$ cat config.mk
export PLATFORM = asap7
export DESIGN_NAME = mlopacc_batch
export DESIGN_NICKNAME = d
export VERILOG_FILES = /design/src/rtl/mlopacc_batch.sv
export SDC_FILE = /design/constraint.sdc
export NUM_CORES = 1
export LEC_CHECK = 0
export BUFFER_PORTS_ARGS = -buffer_cell BUFx2_ASAP7_75t_R
export CORE_MARGIN = 2
export CORE_UTILIZATION = 45
export CORNER = TC
export CTS_CLUSTER_DIAMETER = 10
export DETAILED_ROUTE_END_ITERATION = 8
export GPL_ROUTABILITY_DRIVEN = 0
export GPL_TIMING_DRIVEN = 0
export PLACE_DENSITY = 0.67
export SLEW_MARGIN = 20
export SYNTH_ARGS = -nofsm -noshare
export SYNTH_HDL_FRONTEND = slang
export SYNTH_SLANG_ARGS = --single-unit
$ cat constraint.sdc
# times in ps, capacitances in fF
create_clock -name clk -period 620 [get_ports clk]
set_clock_uncertainty 10 [all_clocks]
set_input_delay 62 -clock clk [delete_from_list [all_inputs] [get_ports clk]]
set_output_delay 62 -clock clk [all_outputs]
set_load 2 [all_outputs]
$ cat src/rtl/mlopacc_batch.sv
// mlopacc_batch: two-stage batch accumulator.
// Stage 1 captures one operand per accepted handshake. Stage 2 adds the captured
// operand into the result register. After the last operand of a batch has been
// added, the result is held with a_vld until a_ack or clr.
// Optional feature: define MLOPACC_BATCH_SAT_EN to make the stage-2 add saturate
// at 2^AW-1. When it is undefined the add wraps modulo 2^AW. In both builds a
// carry out of the top bit sets the sticky ovf flag.
module mlopacc_batch #(
  parameter  int W    = 8,
  parameter  int AW   = 32,
  parameter  int MAXN = 255,
  localparam int CW   = $clog2(MAXN + 1)
) (
  input  logic          clk,
  input  logic          rst_b,
  input  logic          clr,
  input  logic [CW-1:0] n,
  input  logic [W-1:0]  x,
  input  logic          x_vld,
  output logic          x_rdy,
  output logic [AW-1:0] a,
  output logic          a_vld,
  input  logic          a_ack,
  output logic [CW-1:0] cnt,
  output logic          ovf
);

  typedef enum logic [1:0] {
    ACC   = 2'd0,
    DRAIN = 2'd1,
    DONE  = 2'd2
  } state_t;

  state_t        state_q, state_d;
  logic [W-1:0]  xr_q, xr_d;
  logic          xr_v_q, xr_v_d;
  logic [AW-1:0] a_q, a_d;
  logic [CW-1:0] cnt_q, cnt_d;
  logic [CW-1:0] n_q, n_d;
  logic          ovf_q, ovf_d;
  logic          a_vld_q, a_vld_d;

  logic          accept;
  logic [CW:0]   n_ext;
  logic [CW-1:0] neff;
  logic [CW-1:0] limit;
  logic [CW-1:0] cnt_inc;
  logic [AW:0]   sum;

  assign x_rdy  = (state_q == ACC);
  assign accept = x_vld & x_rdy;
  assign a      = a_q;
  assign a_vld  = a_vld_q;
  assign cnt    = cnt_q;
  assign ovf    = ovf_q;

  // Batch length clamp, and the limit used for this edge: a fresh clamp on the
  // first operand of a batch, the latched value for every later operand.
  always_comb begin
    n_ext   = {1'b0, n};
    neff    = n;
    if (n == '0) begin
      neff = CW'(1);
    end else if (n_ext > (CW + 1)'(MAXN)) begin
      neff = CW'(MAXN);
    end
    limit   = (cnt_q == '0) ? neff : n_q;
    cnt_inc = cnt_q + CW'(1);
    sum     = {1'b0, a_q} + {{(AW + 1 - W){1'b0}}, xr_q};
  end

  // Next-state logic: capture, accumulate, batch sequencing, ack and clear.
  always_comb begin
    state_d = state_q;
    xr_d    = xr_q;
    xr_v_d  = 1'b0;
    a_d     = a_q;
    cnt_d   = cnt_q;
    n_d     = n_q;
    ovf_d   = ovf_q;
    a_vld_d = a_vld_q;

    // Stage 2 runs whenever stage 1 holds an operand, whatever the state.
    if (xr_v_q) begin
`ifdef MLOPACC_BATCH_SAT_EN
      a_d = sum[AW] ? {AW{1'b1}} : sum[AW-1:0];
`else
      a_d = sum[AW-1:0];
`endif
      ovf_d = ovf_q | sum[AW];
    end

    unique case (state_q)
      ACC: begin
        if (accept) begin
          xr_d   = x;
          xr_v_d = 1'b1;
          cnt_d  = cnt_inc;
          if (cnt_q == '0) begin
            n_d = neff;
          end
          if (cnt_inc == limit) begin
            state_d = DRAIN;
          end
        end
      end
      DRAIN: begin
        // The final add lands on this same edge.
        state_d = DONE;
        a_vld_d = 1'b1;
      end
      DONE: begin
        if (a_ack) begin
          state_d = ACC;
          a_d     = '0;
          cnt_d   = '0;
          ovf_d   = 1'b0;
          a_vld_d = 1'b0;
        end
      end
      default: state_d = ACC;
    endcase

    // Clear overrides everything, including an in-flight stage-1 operand.
    if (clr) begin
      state_d = ACC;
      xr_v_d  = 1'b0;
      a_d     = '0;
      cnt_d   = '0;
      ovf_d   = 1'b0;
      a_vld_d = 1'b0;
    end
  end

  // State and datapath registers with asynchronous active-low reset.
  always_ff @(posedge clk or negedge rst_b) begin
    if (!rst_b) begin
      state_q <= ACC;
      xr_q    <= '0;
      xr_v_q  <= 1'b0;
      a_q     <= '0;
      cnt_q   <= '0;
      n_q     <= '0;
      ovf_q   <= 1'b0;
      a_vld_q <= 1'b0;
    end else begin
      state_q <= state_d;
      xr_q    <= xr_d;
      xr_v_q  <= xr_v_d;
      a_q     <= a_d;
      cnt_q   <= cnt_d;
      n_q     <= n_d;
      ovf_q   <= ovf_d;
      a_vld_q <= a_vld_d;
    end
  end

endmodule
==> out/qor.yml, run 1 <==
wire_per_inst_um: 1.852
die_h_um: 15.34
leakagePower_nw: 54.30
setup_viol: 0
synth_area_um2: 57.87
clk_pin_slew_ps: 21
p_sw_mw: 0.08541
grt_max_degree: 26
p_sw_share_pct: 33.72
crit_slowest_cell: "DFFASRHQNx1"
place.port_buffers: 63
crit_fanout: 10
wl_m4_um: 103
p_per_area_nw_per_um2: 3618
finalCritPeriodShare_pct: 63.71
start_util_pct: 46.32
grt_pass1_vias: 4025
tns_ps: 0
worstMarginPinSlew_ps: 80.07
maxCapViolCount: 0
cts_buffers: 9
critical_path_class: "reg -> reg"
clock_path_buffers: 2
crit_top_cell: "MAJx2"
drt_iter0_markers: 82
power_frac_comb_pct: 27.3
drc: 0
grt_pass1_wl_um: 1958
wl_um: 1202
outcome: "finished clean"
drive_above_1_share_pct: 34.04
m2Wirelength_um: 454
hold_class: "in -> reg"
insertion_delay_ps: 62
fmax_mhz: 2531
fin_crit_ps: 395.0
vdd_drop_max_uv: 1694
row_count: 41
yosysWarnings: 1
vias: 4271
dr_wl_m3_um: 593
relSlewSlack_pct: 74.98
dieWidth_um: 15.34
hold_violations: 0
dp_cells: 632
core_um2: 124.9
ys_seq_elements: 61
cts_max_level: 3
final_common_cell: "BUFx2"
ios: 64
clkPwrFrac_pct: 36.9
layout_common_cells: "BUFx2, DFFASRHQNx1, TIEHIx1"
end_kind: "register"
seq_area_frac_synth_pct: 39.96
die_area_um2: 235.3
finalNetCount: 584
critPathRequiredTime_ps: 655
clock_sinks: 61
n_fill_cell: 653
synth_area_per_cell_um2: 0.1362
crit_chain: "NOR2x1 > FAx1 > MAJx2 > MAJx2 > OA211x2 > BUFx3 > OR3x1 > XNOR2x2 > AND2x2"
final_antenna_net_count: 0
cts_tree: "done"
drv_slew: 0
grt_usage_pct: 6.427
crit_arrival_ps: 430
crit_path_max_incr_delay_ps: 82
dr.pass1.iters: 3
intPower_mw: 0.1678
hold_ws_ps: 9.315
p_seq_share_pct: 35.8
post-cts-setup-buffer-count: 0
rsz0062_at_grt: "false"
via_per_inst: 6.581
hpwl_um: 935.3
cts_root_buffer: "BUFx4"
critical_path.startpoint_type: "register"
diodes: 0
yosysUniqueCellTypes: 36
overflow: 0
syn_inst: 425
stdcell_count: 649
areaGrowthSynthToFinish_pct: 20.99
[worst max-delay path, delay by kind of cell, from the launching register on]
family / cells / cell delay (ps)
adders and majority gates: 3 / 103
DFF: 1 / 82
and+or+nand+nor: 3 / 79
AOI/OAI and AO/OA: 1 / 39
buffers and inverters: 1 / 31
xor gates and xnor gates: 1 / 31
[through the flow]
stage	utilization [%]	setup slack (ps)	cell area, µm²	power, mW
final	56.04	225.0	70.01	0.2533
after global routing	56.04	216.6	70.01	0.2632
after CTS	56.04	229.0	70.01	0.2548
after detailed placement	54.52	233.2	68.12	0.1618
after global placement	54.01	235.3	67.48	0.1599
after floorplan	-	254.2	60.49	0.1479
[final timing paths]
check	startpoint	end	slack (ps)	cells past startpoint
setup / recovery	xr_q[0]$_DFFE_PN0P_	a[12]$_DFF_PN0_	225	9
hold reg to reg	ovf$_DFF_PN0_	ovf$_DFF_PN0_	49	1
hold / removal	x[7]	xr_q[7]$_DFFE_PN0P_	9	2
max in group asynchronous	rst_b	cnt[0]$_DFFE_PN0P_	491	4
min in group asynchronous	rst_b	a[28]$_DFF_PN0_	11	2
setup reg to reg	xr_q[0]$_DFFE_PN0P_	a[12]$_DFF_PN0_	225	9
[registers in the layout, summed over array words and instances, names as in the netlist]
signal,flops
a,32
cnt,8
n_q,8
xr_q,8
state_q,2
a_vld,1
ovf,1
xr_v_q,1
[final cells by class]
cell class / instances / area [µm²] / area share [%]
inverters: 57 / 2.493 / 3.561
repair buffers: 66 / 5.307 / 7.580
clock inverters: 2 / 0.1458 / 0.2082
multi-input cells: 282 / 29.99 / 42.84
flip-flops and latches: 61 / 23.12 / 33.03
plain buffers: 24 / 2.216 / 3.165
clock buffers: 14 / 1.677 / 2.395
tie cells: 61 / 2.668 / 3.811
well taps: 82 / 2.391 / 3.415
[cell families (layout without fill, tap and decap cells)]
kind of cell               Yosys count  in the layout  synth area share, %
buffers and inverters               81            163                8.138
adders and majority gates            6              6                1.487
and+or+nand+nor                    156            156                25.42
DFF                                 61             61                39.96
AOI/OAI and AO/OA                   86             86                15.39
other                                1             61              0.07559
xor gates and xnor gates            34             34                9.524
[cell usage after synthesis]
cell         instances  area [µm²]
OA22x2               3      0.4374
AO32x1               2      0.2333
NOR2x1              23       2.012
OR2x2               12       1.050
BUFx6f               4      0.5832
AND2x4               1      0.1458
AOI21x1              6      0.6998
TIEHIx1              1     0.04374
BUFx4f               3      0.3499
NAND3x1              1      0.1604
AND2x2              14       1.225
AND4x1               3      0.3062
OA21x2               7      0.7144
NOR3x1               1      0.1604
XNOR2x1              4      0.6998
AND3x1              20       1.750
XOR2x2               1      0.1604
OAI21x1             20       2.333
INVx1               57       2.493
NAND2x1              5      0.4374
AO21x1              41       3.587
AND3x2               8      0.8165
AO221x1              1      0.1458
OA211x2              5      0.5832
NOR2x2               1      0.1458
MAJx2                5      0.6561
BUFx3                3      0.2624
BUFx2               14       1.021
AND5x1               2      0.2333
OR4x1               26       2.654
OA222x2              1      0.1750
XNOR2x2             29       4.651
FAx1                 1      0.2041
OR5x1                7      0.8165
DFFASRHQNx1         61       23.12
OR3x1               32       2.799
[timing repair]
item,4_1_cts,5_1_grt
hold endpoints to repair,15,0
hold buffers,1,0
endpoints found under the setup margin,0,0
gates resized for setup,0,0
[layer usage]
metal  global-route usage [%]  part of all wire [%]  vias to the layer above
M1                          -                     -                     1655
M4                      2.015                   8.6                       53
M5                      2.521                   4.3                        0
M7                          0                     0                        -
M2                      13.96                    38                     2345
M6                          0                     0                        0
M3                      12.93                    49                      218
[power by group through the flow]
stage | sequential, mW | combinational (mW) | clock, mW
2_1_floorplan | 0.0917 | 0.0562 | 0
3_3_place_gp | 0.0927 | 0.0672 | 0
3_5_place_dp | 0.0927 | 0.0691 | 0
4_1_cts | 0.0906 | 0.0694 | 0.0948
5_1_grt | 0.0911 | 0.0728 | 0.0992
6_report | 0.0907 | 0.0693 | 0.0934
No activity file was read; power rests on OpenSTA's default activity.
==> run 2, diff against run 1 <==
- ABC_AREA: default -> 1
- PLACE_DENSITY: 0.67 -> 0.66
- clock period: 620 -> 410 ps (I/O delays scaled with it)
==> run 2 against run 1 <==
  * The run now ends with hold timing unresolved
  * Critical path depth increased by 2
  * Clock-buffer cell count grew 1
  * Sequential power grew 50%
  * Cell area up 9.6%
  * Largest cell class unchanged
==> out/qor.yml, run 2 <==
outcome: "finished, violations left"
violations: "hold timing"
synth_area_um2: 64.18  # +11%
setup_viol: 0  # unchanged
hold_violations: 21  # +21
tns_ps: 0  # unchanged
crit_chain: "NOR2x1 > FAx1 > INVx1 > NAND2x1 > AOI21x1 > NAND2x2 > AOI21x1 > NAND2x2 > INVx4 > AO21x2 > NOR2x2"
p_sw_mw: 0.1456  # +70%
hpwl_um: 1060  # +13%
r2r_start: "xr_q[0]$_DFFE_PN0P_"
synth_top_flop_cell: "DFFASRHQNx1"
critPathRequiredTime_ps: 445  # -209 ps
m2Wirelength_um: 505  # +11%
ys_seq_elements: 61  # unchanged
n_fill_cell: 787  # +21%
finalCritPeriodShare_pct: 92.49  # +29 points
maxCapViolCount: 0  # unchanged
yosysUniqueCellTypes: 33  # -8.3%
finalNetCount: 673  # +15%
synth.most_common_cell: "INVx1"
diodes: 0  # unchanged
largest_reg_flops: 32  # unchanged
drive_above_1_share_pct: 26.83  # -7.2 points
ys_top_cells_by_area: "DFFASRHQNx1, NOR2x1, INVx1"
cts_buffers: 9  # unchanged
synthArstFlopShare_pct: 100.0  # unchanged
clock_path_buffers: 2  # unchanged
wl_m4_um: 112  # +8.7%
critical_path_class: "reg -> reg"
synth_commonest_cells: "INVx1, NOR2x1, DFFASRHQNx1"
layout_common_cells: "INVx1, BUFx2, NOR2x1"
rsz0062_at_grt: "false"
power_frac_comb_pct: 28.6  # +1.3 points
start_util_pct: 46.53  # +0.21 points
r2r-end: "a[13]$_DFF_PN0_"
wire_per_inst_um: 1.823  # -1.5%
leakagePower_nw: 55.22  # +1.7%
crit_path_max_incr_delay_ps: 79  # -3 ps
core_um2: 137.9  # +10%
grt_max_degree: 62  # +140%
dp_cells: 716  # +13%
seq_area_frac_synth_pct: 36.03  # -3.9 points
yosysTopAreaCellShare_pct: 36.03  # -3.9 points
critical_path.startpoint_type: "register"
row_count: 43  # +4.9%
relSlewSlack_pct: 35.81  # -39 points
end_kind: "register"
clk_pin_slew_ps: 21  # about the same
wl_um: 1353  # +13%
synth_top_area_cell: "DFFASRHQNx1"
grt_pass1_vias: 4571  # +14%
p_sw_share_pct: 35.50  # +1.8 points
insertion_delay_ps: 63  # about the same
reg2reg_depth: 11  # +2
vias: 4756  # +11%
crit_arrival_ps: 414  # -15 ps
intPower_mw: 0.2644  # +58%
vdd_drop_max_uv: 1703  # +0.48%
grt_pass1_wl_um: 2208  # +13%
via_per_inst: 6.410  # -2.6%
die_h_um: 15.94  # +3.9%
critPathTopFamily: "simple AND/OR/NAND/NOR gates"
cts_tree: "done"
cp.buffers_inverters: 2  # +1
dr.max_layer_used: "M5"
areaGrowthSynthToFinish_pct: 19.51
final_antenna_net_count: 0  # unchanged
worstMarginPinSlew_ps: 205.4  # +125.4 ps
die_area_um2: 254.1  # +8.0%
drc: 0  # unchanged
cts_root_buffer: "BUFx4"
crit_slowest_cell: "DFFASRHQNx1"
place.port_buffers: 63  # unchanged
fmax_mhz: 2637  # +4.2%
final_common_cell: "INVx1"
grt_usage_pct: 6.766  # +0.34 points
syn_inst: 507  # +19%
dr.pass1.iters: 2  # -1
reg2reg_slack_ps: 31  # -194 ps
hold_ws_ps: -5.887  # -15.20 ps
clkPwrFrac_pct: 38.3  # +1.4 points
synth_area_per_cell_um2: 0.1266  # -7.0%
cts_max_level: 3  # unchanged
worst-path-stages: 11  # +2
dieWidth_um: 15.94  # +3.9%
drv_slew: 0  # unchanged
fin_crit_ps: 379.2  # -15.84 ps
crit_fanout: 9  # -1
post_cts_resized: 0  # unchanged
stdcell_count: 742  # +14%
p_seq_share_pct: 33.1  # -2.7 points
yosysWarnings: 1  # unchanged
drt_iter0_markers: 89  # +8.5%
p_per_area_nw_per_um2: 5345  # +48%
dr_wl_m3_um: 679  # +15%
cp-startpoint: "xr_q[0]$_DFFE_PN0P_"
hold_class: "in -> async"
ios: 64  # unchanged
clock_sinks: 61  # unchanged
overflow: 0  # unchanged
==> run 2: cell families (layout without fill, tap and decap cells) <==
kind of cell / after synthesis / count (layout) / share of synthesized area (%)
buf+inv: 107 / 196 / 7.996
other cells: 1 / 61 / 0.06815
compound gates: 123 / 123 / 20.58
fa+ha+maj: 2 / 2 / 0.5225
simple gates: 190 / 190 / 28.99
flops: 61 / 61 / 36.03
xor+xnor: 23 / 23 / 5.816
==> run 2: layout make-up <==
type                            count  area [µm²]  area share, %
Multi-Input combinational cell    338       35.88          46.78
Timing Repair Buffer               73       5.336          6.957
Tap cell                           86       2.508          3.269
Buffer                             11      0.8165          1.064
Clock inverter                      1     0.07290        0.09504
Inverter                           96       4.316          5.626
Clock buffer                       15       1.983          2.585
Tie cell                           61       2.668          3.478
Sequential cell                    61       23.12          30.15
==> run 2: power groups by stage <==
stage	clock network, mW	logic [mW]	registers, mW
final	0.157	0.117	0.136
after global routing	0.166	0.124	0.137
after CTS	0.159	0.118	0.136
after detailed placement	0	0.116	0.139
after global placement	0	0.115	0.139
after floorplan	0	0.0962	0.138
==> run 2: timing repair <==
item	4_1_cts	5_1_grt
hold buffers	9	1
hold endpoints to repair	9	1
setup buffers	0	0
==> run 2: worst max path at each step <==
stage,end,slack (ps)
floorplan,a[13]$_DFF_PN0_,71
global placement,a[13]$_DFF_PN0_,38
detailed placement,a[13]$_DFF_PN0_,36
CTS,a[13]$_DFF_PN0_,32
global route,a[13]$_DFF_PN0_,18
finish,a[13]$_DFF_PN0_,31
==> run 2: through the flow <==
step	utilization [%]	instance area, µm²	setup WS, ps	total power, mW
2_1_floorplan	-	66.81	70.57	0.2338
3_3_place_gp	53.58	73.91	38.36	0.2543
3_5_place_dp	53.59	73.92	36.00	0.2553
4_1_cts	55.56	76.63	31.86	0.4130
5_1_grt	55.61	76.71	17.77	0.4261
6_report	55.61	76.71	30.81	0.4100
==> run 2: per-layer routing <==
layer  vias to the layer above  global-route usage [%]
M2                        2610                   14.41
M6                           0                       0
M4                          54                   2.125
M7                           -                       0
M5                           0                   2.211
M3                         249                   14.09
M1                        1843                       -
==> run 2: worst reg2reg max path: stages (launching register included) <==
cell and delay [ps]:
DFFASRHQNx1 79, NOR2x1 26, FAx1 25, INVx1 18
NAND2x1 20, AOI21x1 21, NAND2x2 20, AOI21x1 40
NAND2x2 46, INVx4 16, AO21x2 31, NOR2x2 10
